### src/rtl/boot_pkg.sv
`default_nettype none
// +-----------------------------------------------------------------------+
// | boot_pkg : shared state encoding and stream layout for the boot loader |
// | Rev 1.0                                                               |
// +-----------------------------------------------------------------------+
package boot_pkg;

  localparam int HDR_BYTES      = 4;
  localparam int BYTES_PER_WORD = 4;

  typedef logic [15:0] hdr_field_t;

  typedef struct packed {
    hdr_field_t pc;
    hdr_field_t n;
  } boot_header_t;

  typedef enum logic [3:0] {
    S_H_PC0 = 4'd0,
    S_H_PC1 = 4'd1,
    S_H_N0  = 4'd2,
    S_H_N1  = 4'd3,
    S_DATA  = 4'd4,
    S_WRITE = 4'd5,
    S_CSUM  = 4'd6,
    S_HOLD  = 4'd7,
    S_RUN   = 4'd8,
    S_ERROR = 4'd9
  } boot_state_t;

endpackage
`default_nettype wire

### src/rtl/boot_word_assembler.sv
`default_nettype none
// +-----------------------------------------------------------------------+
// | boot_word_assembler : gathers little-endian bytes into one data word  |
// | Rev 1.0                                                               |
// +-----------------------------------------------------------------------+
module boot_word_assembler
  import boot_pkg::*;
#(
  parameter int DATA_WIDTH = 32
) (
  input  logic                  clk,
  input  logic                  reset,
  input  logic                  clear,
  input  logic [7:0]            byte_data,
  input  logic                  byte_fire,
  output logic [DATA_WIDTH-1:0] word,
  output logic                  word_valid
);

  localparam int IDX_W = $clog2(BYTES_PER_WORD);

  logic [IDX_W-1:0] byte_idx;

  assign word_valid = byte_fire && (byte_idx == IDX_W'(BYTES_PER_WORD - 1));

  // Shifting in from the top leaves the first byte in the least significant lane.
  always_ff @(posedge clk) begin
    if (reset || clear) begin
      byte_idx <= '0;
      word     <= '0;
    end else if (byte_fire) begin
      byte_idx <= byte_idx + IDX_W'(1);
      word     <= {byte_data, word[DATA_WIDTH-1:8]};
    end
  end

endmodule
`default_nettype wire

### src/rtl/boot_loader.sv
`default_nettype none
// +-----------------------------------------------------------------------+
// | boot_loader : parses a boot stream, programs SRAM, then releases core |
// | Option macro: BOOT_CHECKSUM_EN (trailing XOR byte check)              |
// | Rev 1.0                                                               |
// +-----------------------------------------------------------------------+
module boot_loader
  import boot_pkg::*;
#(
  parameter int ADDR_WIDTH = 15,
  parameter int DATA_WIDTH = 32,
  parameter int RESET_HOLD = 4
) (
  input  logic                  clk,
  input  logic                  reset,
  input  logic                  reload,
  input  logic [7:0]            in_data,
  input  logic                  in_valid,
  output logic                  in_ready,
  output logic [ADDR_WIDTH-1:0] sram_addr,
  output logic [DATA_WIDTH-1:0] sram_data,
  output logic                  sram_en,
  output logic                  sram_sel,
  output logic                  sram_we,
  output logic                  bus_own,
  output logic                  cpu_reset,
  output logic [ADDR_WIDTH-1:0] pc_init,
  output logic                  done,
  output logic                  error
);

  localparam logic [31:0] DEPTH  = 32'(1) << ADDR_WIDTH;
  localparam int          HOLD_W = (RESET_HOLD > 2) ? $clog2(RESET_HOLD) : 1;

  boot_state_t            state, state_nxt, end_state;
  logic [7:0]             hdr_lo;
  hdr_field_t             n_now, n_words;
  logic [ADDR_WIDTH:0]    word_cnt;
  logic [HOLD_W-1:0]      hold_cnt;
  logic                   accept, data_fire, word_valid, last_word, hold_done;
  logic [DATA_WIDTH-1:0]  asm_word;

  assign accept    = in_valid && in_ready;
  assign data_fire = accept && (state == S_DATA);
  assign n_now     = {in_data, hdr_lo};
  assign last_word = (32'(word_cnt) + 32'd1) == 32'(n_words);
  assign hold_done = (32'(hold_cnt) + 32'd1) >= 32'(RESET_HOLD);

`ifdef BOOT_CHECKSUM_EN
  logic [7:0] csum;

  assign end_state = S_CSUM;

  always_ff @(posedge clk) begin
    if (reset || reload) begin
      csum <= '0;
    end else if (accept && (state != S_CSUM)) begin
      csum <= csum ^ in_data;
    end
  end
`else
  assign end_state = S_HOLD;
`endif

  boot_word_assembler #(
    .DATA_WIDTH (DATA_WIDTH)
  ) u_asm (
    .clk        (clk),
    .reset      (reset),
    .clear      (reload),
    .byte_data  (in_data),
    .byte_fire  (data_fire),
    .word       (asm_word),
    .word_valid (word_valid)
  );

  always_ff @(posedge clk) begin
    if (reset || reload) state <= S_H_PC0;
    else                 state <= state_nxt;
  end

  always_comb begin
    state_nxt = state;
    in_ready  = 1'b0;
    case (state)
      S_H_PC0: begin
        in_ready = 1'b1;
        if (in_valid) state_nxt = S_H_PC1;
      end
      S_H_PC1: begin
        in_ready = 1'b1;
        if (in_valid) state_nxt = S_H_N0;
      end
      S_H_N0: begin
        in_ready = 1'b1;
        if (in_valid) state_nxt = S_H_N1;
      end
      S_H_N1: begin
        in_ready = 1'b1;
        if (in_valid) begin
          if (n_now == '0)                 state_nxt = end_state;
          else if (32'(n_now) > DEPTH)     state_nxt = S_ERROR;
          else                             state_nxt = S_DATA;
        end
      end
      S_DATA: begin
        in_ready = 1'b1;
        if (word_valid) state_nxt = S_WRITE;
      end
      S_WRITE: state_nxt = last_word ? end_state : S_DATA;
      S_CSUM: begin
`ifdef BOOT_CHECKSUM_EN
        in_ready = 1'b1;
        if (in_valid) state_nxt = (in_data == csum) ? S_HOLD : S_ERROR;
`else
        state_nxt = S_ERROR;
`endif
      end
      S_HOLD:  if (hold_done) state_nxt = S_RUN;
      S_RUN:   state_nxt = S_RUN;
      S_ERROR: state_nxt = S_ERROR;
      default: state_nxt = S_ERROR;
    endcase
  end

  // Header capture, word counter and post-load hold timer.
  always_ff @(posedge clk) begin
    if (reset || reload) begin
      hdr_lo   <= '0;
      n_words  <= '0;
      pc_init  <= '0;
      word_cnt <= '0;
      hold_cnt <= '0;
    end else begin
      if (accept && ((state == S_H_PC0) || (state == S_H_N0))) hdr_lo <= in_data;
      if (accept && (state == S_H_PC1)) pc_init <= ADDR_WIDTH'(n_now);
      if (accept && (state == S_H_N1))  n_words <= n_now;
      if (state == S_WRITE) word_cnt <= word_cnt + (ADDR_WIDTH + 1)'(1);
      hold_cnt <= (state == S_HOLD) ? hold_cnt + HOLD_W'(1) : '0;
    end
  end

  assign sram_en   = (state == S_WRITE);
  assign sram_sel  = sram_en;
  assign sram_we   = sram_en;
  assign sram_addr = word_cnt[ADDR_WIDTH-1:0];
  assign sram_data = asm_word;
  assign bus_own   = !((state == S_RUN) || (state == S_ERROR));
  assign cpu_reset = (state != S_RUN);
  assign done      = (state == S_RUN);
  assign error     = (state == S_ERROR);

endmodule
`default_nettype wire

### config.mk
export PLATFORM = ihp-sg13g2
export DESIGN_NAME = boot_loader
export DESIGN_NICKNAME = d
export VERILOG_FILES = /design/src/rtl/boot_pkg.sv /design/src/rtl/boot_word_assembler.sv /design/src/rtl/boot_loader.sv
export SDC_FILE = /design/constraint.sdc
export NUM_CORES = 1
export LEC_CHECK = 0
export BUFFER_PORTS_ARGS = -buffer_cell sg13g2_buf_4
export CAP_MARGIN = 5
export CORE_MARGIN = 17
export CORE_UTILIZATION = 40
export DETAILED_ROUTE_END_ITERATION = 6
export SLEW_MARGIN = 15
export SYNTH_ARGS = -nofsm -noshare
export SYNTH_HDL_FRONTEND = slang
export SYNTH_SLANG_ARGS = --single-unit
export TNS_END_PERCENT = 50
### constraint.sdc
create_clock -name clk -period 1.8 [get_ports clk]
set_input_delay 0.18 -clock clk [delete_from_list [all_inputs] [get_ports clk]]
set_output_delay 0.18 -clock clk [all_outputs]
set_load 0.005 [all_outputs]
### Word level (Yosys, flattened, before mapping)

Index checks and enable logic that the tools add are counted.

| word-level totals | value |
|---|---|
| flip-flop bits (word level) | 95 |
| output and inout bits | 70 |
| word-level logic and storage cells | 59 |

| operators by class | value |
|---|---|
| $add $sub $neg | 5 |
| magnitude comparators | 2 |
| equality and inequality tests | 17 |
| multiplexer cells | 11 |
| bitwise gates (word level) | 1 |
| reductions and logical operators | 15 |

Operators by type and width:

| cell | count |
|---|---|
| $mux 4 | 8 |
| $pmux 4 s8 | 1 |
| $add 16x1->17 const B | 1 |
| $eq 17x16->1 | 1 |
| $add 16x1->16 const B | 1 |
| $gt 16x16->1 const B | 1 |
| $logic_not 16->1 | 1 |
| $eq 4x3->1 const B | 3 |
| $ne 2x2->1 const B | 5 |
| $eq 4x2->1 const B | 2 |
| $eq 4x4->1 const B | 2 |
| $logic_and 1x1->1 | 6 |
| $reduce_and 6->1 | 1 |
| $reduce_or 5->1 | 1 |
| $add 2x1->2 const B | 2 |
| $eq 4x1->1 const B | 1 |
| $logic_not 4->1 | 1 |
| $ne 4x4->1 const B | 1 |
| $add 2x1->3 const B | 1 |
| $ge 3x3->1 const B | 1 |
| $logic_or 1x1->1 | 3 |
| $eq 2x2->1 const B | 1 |
| $mux 2 | 1 |
| $ne 2x1->1 const B | 1 |
| 4 further kinds | 4 |

### Logic depth before layout (Yosys ltp)

Gate-level depths: netlist of the first run.

| logic depth | value |
|---|---|
| depth in word-level cells | 8 |
| gate-level depth with buffers | 9 |

### Cells and area by module

A second synthesis of the first run with hierarchy kept.

| unflattened totals | value |
|---|---|
| cells, all modules | 549 |
| area total of the unflattened synthesis | 9151.7 um^2 |

By module, submodules not included:

| module | instances | cells an instance | area an instance (um^2) | sequential area each (um^2) |
|---|---|---|---|---|
| boot_loader | 1 | 400 | 6161.6 | 2988.3 |
| boot_word_assembler | 1 | 149 | 2990.1 | 1665.6 |

### Least setup slack after synthesis of the first run

OpenSTA, ideal clock, no wires.

| path | value |
|---|---|
| path type | register -> register |
| start | reg word_cnt[0] |
| end | reg state[1] |
| library setup time | 129 ps |
| arrival time | 1129 ps |
| required time | 1671 ps |
| path slack | 542 ps |
| stages on the path, launching flop included | 9 |
| path buffers | 2 |
| cell sequence | dfrbpq_1 > buf_16 > nand4_1 > or2_1 > buf_4 > or4_1 > nand4_1 > nand4_1 > o21ai_1 |

| on the way | value |
|---|---|
| word-level cells in the longest chain between the ends | 4 |

RTL lines:

| item | line | RTL |
|---|---|---|
| start: declaration | boot_loader.sv:38 | `logic [ADDR_WIDTH:0] word_cnt;` |
| start signal: assignment | boot_loader.sv:138 | `if (state == S_WRITE) word_cnt <= word_cnt + (ADDR_WIDTH + 1)'(1);` |
| $add 16x1->17 | boot_loader.sv:46 | `assign last_word = (32'(word_cnt) + 32'd1) == 32'(n_words);` |
| $eq 17x16->1 | boot_loader.sv:46 |  |
| $mux 2 | boot_loader.sv:110 | `S_WRITE: state_nxt = last_word ? end_state : S_DATA;` |
| $pmux 4 s8 | boot_loader.sv:85 | `case (state)` |
| end signal: assignment | boot_loader.sv:79 | `else state <= state_nxt;` |
| end: declaration | boot_loader.sv:35 | `boot_state_t state, state_nxt, end_state;` |

No other way between the ends.
A chain may end at the register's enable or synchronous reset.

### Worst setup path in the final report of the first run

| path | value |
|---|---|
| start | reg state[3] |
| end | out sram_we |

| on the way | value |
|---|---|
| word-level cells in the longest chain between the ends | 1 |

RTL lines:

| item | line | RTL |
|---|---|---|
| $eq 4x3->1 | boot_loader.sv:143 | `assign sram_en = (state == S_WRITE);` |
| end: declaration | boot_loader.sv:24 | `output logic sram_we,` |

No other way between the ends.

==> results.md, run 1 <==
- Status: finished with violations
- Failing checks: fanout limit
- Worst setup skew after layout: between 4 and 5 ps
- Chip Height: approximately 180 um
- Pin slew with the least headroom to its limit: ~380 ps
- Post-route insts no fill: approximately 740
- Seq pwr share: 0.582
- Setup bufs post-CTS: 0
- P_sw: ~0.00071 W
- Core area: about 22000 um^2
- Ant diodes: 0
- Pins over their fanout limit: 1
- Num CTS Buffers: 17
- Synthesized cell area: about 9000 um^2
- Synth Flop Type: dfrbpq_1
- Synth area leader: dfrbpq_1
- RePlAce Congestion: roughly 0.51
- Data arrival, critical path: 1370 ps
- Finished Cell Area: ~11000 um^2
- Maximum number of pins on one net before global-route repair: 17
- TNS Setup: 0 ps
- Share of cells above drive strength 1: 0.145
- Critical Path RT: about 1600 ps
- F_max: between 0.6 and 0.7 GHz
- Post-Place Setup Slack: approximately 400 ps
- Average size of a mapped cell: ~16 um^2
- Synth-to-Final Area Change: 25.2%
- Die ar.: about 34000 um^2
- Post-detailed-routing wire length: 16800 um
- Sequential element share of the synthesized area: 0.517
- Power density over the cells: 438 nW/um^2
- DRC: 0
- Clock Path Buffers: 2
- Num ports: 82
- PnR worst setup slack: around 250 ps
- Mapped Cells: 573
- First-pass GRT wire length: 27300 um
- Kind of critical path: register to output port
- Post-synth top cells: nand2_1, dfrbpq_1, a21oi_1, buf_1, nor2_1
- Tap Count: 0
- Final min period: between 1500 and 2000 ps
- Synth Register Bits: 95
- Mean number of vias per cell: 5.43
- CTS Sinks: between 90 and 100
- Starting Density: 0.408
- Endpoints failing setup: 0
- Gate power share: 0.024
- Hold Buf Count CTS: 0
- Proportion of netlist area held by the largest area contributor: 0.517
- Count leader, synth: nand2_1
- Worst rel slew slack: 0.848
- Distinct cells, synth: 35
- Crit path max fanout: 8
- Die Width: between 150 and 200 um
- Yosys warning count: 1
- Cells taking the most area after synthesis: dfrbpq_1, nand2_1, a21oi_1, buf_1, xnor2_1
- Net Sw Frac: 0.144
- GRT Residual Overflow: 0
- Crit end category: output port
- GRT Util Overall: 0.0702
- # port buffers: 81
- Internal power: about 0.0042 W
- Setup crit start kind: register
- Hold Path Class: input pin to register
- CTS tree: done
- Detailed Route Iter0 Violations: 190
- CTS-repair resized insts: 0
- VDD IR max: 15100 uV
- Via count: 4038
- Initial antenna violation count: 0
- Root Driver: buf_8
- Final Hold Viols: 0
- Clk Latency, worst-skew pair: approximately 300 ps
- Final #Nets: 757
- Vias in the first global route: 4249
- Fillcell total: between 1000 and 1500
- Clk slew on worst S/H paths: 30 ps
- Detailed placement HPWL: 13500 um
- P_leak: 732 nW
- Max-slew violations: 0
- H-tree level count: 4
- # rows: 39
- DRT Pass-1 Iters: 4
- Max-cap violations: 0
- Placed insts: between 700 and 800
- Clk pwr share: 0.395
- Final ANT Viol Nets: 0
- Routed length per instance: ~23 um
- Area after DPL: roughly 11000 um^2
- RSZ-0062 raised after global routing: no
- Tcrit/Tclk final: 0.862
## power groups by stage
stage | Sequential, W | Clock, W | Combinational, W
2_1_floorplan | 0.00290 | 0 | 0.0000743
3_3_place_gp | 0.00290 | 0 | 0.000113
3_5_place_dp | 0.00290 | 0 | 0.000114
4_1_cts | 0.00288 | 0.00200 | 0.000115
5_1_grt | 0.00288 | 0.00207 | 0.000134
6_report | 0.00288 | 0.00195 | 0.000118
## critical path, stage by stage, from the launching register on
cell	delay [ps]
dfrbpq_1	230
nor2b_1	140
nand3_1	290
inv_4	80
buf_1	180
buf_4	140
## worst paths after layout
path          startpoint             end  slack [ps]  cells after the start
max reg2reg     state[2]  u_asm.word[26]         400                      6
min           in_data[5]  u_asm.word[29]          80                      3
max             state[3]         sram_we         250                      5
min reg2reg  hold_cnt[0]     hold_cnt[0]         280                      1
## state kept, by name, indices dropped and copies added (netlist names)
name            count
n_words            16
hold_cnt            2
word_cnt           16
u_asm.word         32
state               4
u_asm.byte_idx      2
pc_init            15
hdr_lo              8
## stage by stage
step | utilization | power (W) | hold slack (ps)
floorplan | - | 0.00297 | 253
global placement | 0.477 | 0.00302 | 265
detailed placement | 0.477 | 0.00302 | 273
CTS | 0.511 | 0.00499 | 56.6
global route | 0.511 | 0.00508 | 61.0
finish | 0.511 | 0.00495 | 76.3
## layer usage
| layer | track usage | vias up | routed length [um] |
|---|---|---|---|
| Metal5 | 0 | - | 5 |
| Metal4 | 0 | 2 | 196 |
| Metal3 | 0.116 | 52 | 7780 |
| Metal2 | 0.170 | 1788 | 8850 |
| Metal1 | - | 2196 | - |
## logic make-up after synthesis
kind of cell | Yosys count | share of synthesized area
AOI/OAI and AO/OA | 99 | 0.102
xor gates and xnor gates | 36 | 0.0580
buffers and inverters | 72 | 0.0763
DFF | 95 | 0.517
other | 1 | 0.000805
and+or+nand+nor | 270 | 0.246
## layout by cell type, fill, tap and decap left out, types with 15 or more instances in the layout
master    instances
buf_1            35
nand2_1         160
nor2_1           30
a21oi_1          82
xor2_1           18
xnor2_1          18
nand4_1          15
buf_4            81
buf_16           16
tiehi            95
nand3_1          15
dfrbpq_1         95
## layout make-up
type	count	area, um^2	area share
tie cells	95	689	0.0611
inverters	14	83.5	0.00740
flip-flops and latches	95	4650	0.413
multi-input cells	405	3660	0.325
repair buffers	117	1440	0.128
clock buffers	17	749	0.0664
clock inverters	1	5.44	0.000482
Power figures use the tool's default switching activity.
==> run 2: changes to the inputs <==
==> constraint.sdc (replaced) <==
create_clock -name clk -period 1.8 [get_ports clk]
set_input_delay 0 -clock clk [delete_from_list [all_inputs] [get_ports clk]]
set_output_delay 0 -clock clk [all_outputs]
set_load 0.005 [all_outputs]
==> results.md, run 2 (same netlist as run 1, synthesis figures left out) <==
- Status: finished with violations
- Failing checks: fanout limit
- F_max: slightly above 0.7 GHz
- Area taken by multi-input logic gates: 3660 um^2
- Synth-to-Final Area Change: 26.8%
- P_leak: between 700 and 800 nW
- Share of cells above drive strength 1: 0.142
- Detailed placement HPWL: approximately 14000 um
- Kind of critical path: register to register
- Crit-path cells: and4_1 -> nand4_1 -> a21o_1 -> a21oi_1 -> nand4_1 -> o21ai_1
- GRT Util Overall: 0.0720
- Biggest regs: u_asm.word x32, n_words x16, word_cnt x16
- Starting Density: 0.408
- Crit end category: register
- RePlAce Congestion: about 0.51
- Max-cap violations: 0
- Pin slew with the least headroom to its limit: 361 ps
- Via count: approximately 4100
- Max reg flops: 32
- GRT Residual Overflow: 0
- Vias in the first global route: roughly 4300
- Die ar.: ~34000 um^2
- CTS tree: done
- Mean number of vias per cell: around 5.5
- Ant diodes: 0
- Hold Path Class: input pin to register
- # port buffers: around 80
- Most frequent cells in the layout: nand2_1, dfrbpq_1, tiehi
- Net Sw Frac: 0.146
- DRC: 0
- Worst setup skew after layout: 9.71 ps
- Critical Path RT: slightly below 2000 ps
- Final Hold Viols: 0
- Clock Path Buffers: 2
- Max stage delay on crit path: roughly 290 ps
- Max-slew violations: 0
- CTS-repair resized insts: 0
- Num ports: 82
- H-tree level count: 4
- Placed insts: roughly 730
- Die Width: around 180 um
- Maximum number of pins on one net before global-route repair: 17
- P_sw: 0.000723 W
- CTS Sinks: 95
- Final min period: between 1000 and 1500 ps
- VDD IR max: 3280 uV
- Clk Latency, worst-skew pair: ~300 ps
- Pins over their fanout limit: 1
- RSZ-0062 raised after global routing: no
- # rows: 39
- Clk pwr share: 0.395
- Tap Count: 0
- Worst rel slew slack: 0.856
- Commonest non-fill, non-tap cell in the layout: nand2_1
- Final ANT Viol Nets: 0
- CP max-delay cell: dfrbpq_1
- Detailed Route Iter0 Violations: ~240
- TNS Setup: 0 ps
- DRT Pass-1 Iters: 4
- Most used cell, CP: nand4_1
- Initial antenna violation count: 0
- Root Driver: buf_8
- Routed length per instance: about 23 um
- Post-route insts no fill: ~750
- First-pass GRT wire length: roughly 28000 um
- Final #Nets: 767
- Core area: 22100 um^2
- Clk slew on worst S/H paths: around 30 ps
- Num CTS Buffers: 17
- Data arrival, critical path: 1580 ps
- Fillcell total: around 1300
- Post-detailed-routing wire length: around 17000 um
- Seq pwr share: 0.579
- Biggest register: u_asm.word
- Power density over the cells: roughly 430 nW/um^2
- Register area: roughly 4700 um^2
- Internal power: 0.00424 W
- Setup crit start kind: register
- Tcrit/Tclk final: 0.786
- Crit path max fanout: 8
- Endpoints failing setup: 0
- Gate power share: 0.026
- Hold Buf Count CTS: 8
- Setup bufs post-CTS: 0
- Chip Height: 184 um
## run 2: changes by cell type in the layout (fill, tap and decap cells not counted), sizes merged
cell	delta
buf	+2
dlygate4sd3	+8
## run 2: stage by stage
stage	setup slack [ps]	hold WS, ps	total power, W	area [um^2]	utilization
after floorplan	542	106	0.00297	9690	-
after global placement	427	197	0.00302	10500	0.477
after detailed placement	396	201	0.00302	10500	0.477
after CTS	372	12.1	0.00501	11400	0.518
after global routing	239	0.971	0.00510	11400	0.518
final	385	1.77	0.00497	11400	0.518
## run 2: layer usage
| metal | global-route usage | vias to the layer above | wire length [um] | share of wire |
|---|---|---|---|---|
| Metal2 | 0.174 | 1833 | 9000 | 0.52 |
| Metal1 | - | 2221 | - | - |
| Metal5 | 0 | - | 3 | 0.00017 |
| Metal4 | 0.00119 | 2 | 475 | 0.027 |
| Metal3 | 0.119 | 78 | 7860 | 0.45 |
## run 2: power by group through the flow
stage,registers [W],clock network (W),logic [W]
floorplan,0.00290,0,0.0000743
global placement,0.00290,0,0.000113
detailed placement,0.00290,0,0.000115
CTS,0.00288,0.00201,0.000127
global route,0.00288,0.00208,0.000146
finish,0.00288,0.00196,0.000130
## run 2: final cells by class
class,count,share of cell area
Multi-Input combinational cell,405,0.320
Clock inverter,1,0.000476
Inverter,14,0.00731
Tie cell,95,0.0603
Clock buffer,17,0.0656
Timing Repair Buffer,127,0.138
Sequential cell,95,0.407
## run 2: worst max-delay path, delay by kind of cell, from the launching register on
kind | cells | cell delay (ps)
AND/OR/NAND/NOR | 3 | 640
AO/OA/AOI/OAI | 3 | 350
flip-flops | 1 | 290
## run 2: worst paths after layout
| path | from | endpoint | slack (ps) | depth (start not counted) |
|---|---|---|---|---|
| max reg2reg | word_cnt[3] | state[1] | 380 | 6 |
| min | reload | word_cnt[3] | 2 | 3 |
| max | word_cnt[3] | state[1] | 380 | 6 |
| min reg2reg | hold_cnt[0] | hold_cnt[0] | 290 | 1 |
==> run 3: changes to the inputs <==
Clock period 1.8 ns to 1.4 ns, I/O delays scaled along.
==> results.md, run 3 (same netlist as run 1, synthesis figures left out) <==
- Post-Place Setup Slack: ~37 ps
- Maximum number of pins on one net before global-route repair: 17
- Failing checks: fanout limit
- Num ports: between 80 and 90
- Initial antenna violation count: 0
- DRC: 0
- Die ar.: ~34000 um^2
- Power density over the cells: about 550 nW/um^2
- Share of cells above drive strength 1: 0.160
- RR Startpoint: word_cnt[2]
- DRT Pass-1 Iters: 6
- Max-slew violations: 0
- Final ANT Viol Nets: 0
- # rows: 39
- RSZ-0062 raised after global routing: yes
- Via count: around 4200
- CTS Sinks: 95
- Worst setup skew after layout: about 6.6 ps
- Root Driver: buf_8
- Crit end category: register
- Biggest register: u_asm.word
- GRT Util Overall: 0.0710
- Reg2Reg Depth: 6
- RePlAce Congestion: 0.508
- Num CTS Buffers: 17
- Fillcell total: 1240
- Register area: 4660 um^2
- Critical Path RT: between 1500 and 2000 ps
- CP max-delay cell: dfrbpq_2
- H-tree level count: 4
- Placed insts: about 740
- Tcrit/Tclk final: 0.939
- # port buffers: slightly above 80
- Hold Path Class: input pin to register
- Routed length per instance: roughly 23 um
- Max reg flops: 32
- First-pass GRT wire length: 27900 um
- Pin slew with the least headroom to its limit: 339 ps
- TNS Setup: 0 ps
- Crit-path cells: and4_1 -> nand4_1 -> a21o_1 -> a21oi_1 -> nand4_1 -> o21ai_1
- Post-detailed-routing wire length: ~17000 um
- VDD IR max: approximately 9200 uV
- Tap Count: 0
- Area taken by multi-input logic gates: approximately 3700 um^2
- Mean number of vias per cell: between 5 and 6
- Critical path startpoint: word_cnt[2]
- P_leak: ~700 nW
- Setup crit start kind: register
- Synth-to-Final Area Change: 28.9%
- Endpoints failing setup: 0
- Max-cap violations: 0
- Most used cell, CP: nand4_1
- Crit path max fanout: 5
- Vias in the first global route: around 4300
- Detailed Route Iter0 Violations: 223
- Chip Height: 184 um
- Final min period: about 1300 ps
- Commonest non-fill, non-tap cell in the layout: nand2_1
- Post-route insts no fill: around 770
- Detailed placement HPWL: 13900 um
- Core area: approximately 22000 um^2
- Pins over their fanout limit: 1
- Data arrival, critical path: around 1500 ps
- Max stage delay on crit path: about 220 ps
- Ant diodes: 0
- Starting Density: 0.408
- F_max: roughly 0.76 GHz
- GRT Residual Overflow: 0
- FF-to-FF setup slack: 90 ps
- Most frequent cells in the layout: nand2_1, tiehi, dfrbpq_1
- Clk Latency, worst-skew pair: 300 ps
- Die Width: 184 um
- Status: finished with violations
- Critical R2R Capture: state[1]
- Worst rel slew slack: 0.865
- Final #Nets: a little under 800
- End point of the critical path: state[1]
- Final Hold Viols: 0
- Clk slew on worst S/H paths: ~30 ps
- PnR worst setup slack: about 86 ps
- CTS tree: done
- Biggest regs: u_asm.word x32, n_words x16, word_cnt x16
- Kind of critical path: register to register
- Clock Path Buffers: 2
==> run 3: cell count changes in the layout (fill, tap and decap cells not counted), sizes merged <==
cell  previous run  this run
buf            136       155
==> run 3: repair_timing <==
action / in CTS / in global routing
endpoints found under the hold margin: 31 / 0
hold buffers: 8 / 0
gates resized for setup: 0 / 14
setup endpoints to repair: 0 / 10
setup buffers: 0 / 6
==> run 3: area by class of cell <==
class,instances,share of cell area
flip-flops and latches,95,0.402
multi-input cells,405,0.316
repair buffers,146,0.151
clock buffers,17,0.0645
tie cells,95,0.0594
inverters,14,0.00719
clock inverters,1,0.000469
==> run 3: report_power, final <==
group / switching, W / total, W / internal [W]
sequential: 0.00000918 / 0.00370 / 0.00369
combinational: 0.000112 / 0.000168 / 0.0000561
clock: 0.000799 / 0.00251 / 0.00171
==> run 3: per-layer routing <==
metal	GRT usage	vias up	wire length [um]
Metal5	0	-	4
Metal4	0	2	310
Metal3	0.113	72	7810
Metal2	0.178	1871	9340
Metal1	-	2250	-
==> run 3: how the worst min path moves through the flow <==
stage | startpoint | end | slack (ps) | depth (start not counted)
5_1_grt | reload | state[2] | 50 | 3
3_3_place_gp | in_data[5] | pc_init[13] | 200 | 3
6_report | reload | state[2] | 40 | 3
2_1_floorplan | in_data[0] | hdr_lo[0] | 110 | 2
4_1_cts | reload | state[2] | 30 | 3
3_5_place_dp | in_data[5] | pc_init[13] | 200 | 3
==> run 3: worst max-delay path, delay by kind of cell, from the launching register on <==
family	cells	cell delay [ps]
flops	1	220
simple gates	3	550
compound gates	3	410
==> run 3: per-stage QoR <==
step | area, um^2 | total power (W) | hold slack (ps) | util
CTS | 11500 | 0.00641 | 27.4 | 0.523
finish | 11600 | 0.00638 | 39.5 | 0.526
detailed placement | 10700 | 0.00388 | 199 | 0.483
floorplan | 9690 | 0.00382 | 106 | -
global route | 11600 | 0.00654 | 46.3 | 0.526
global placement | 10700 | 0.00388 | 196 | 0.483
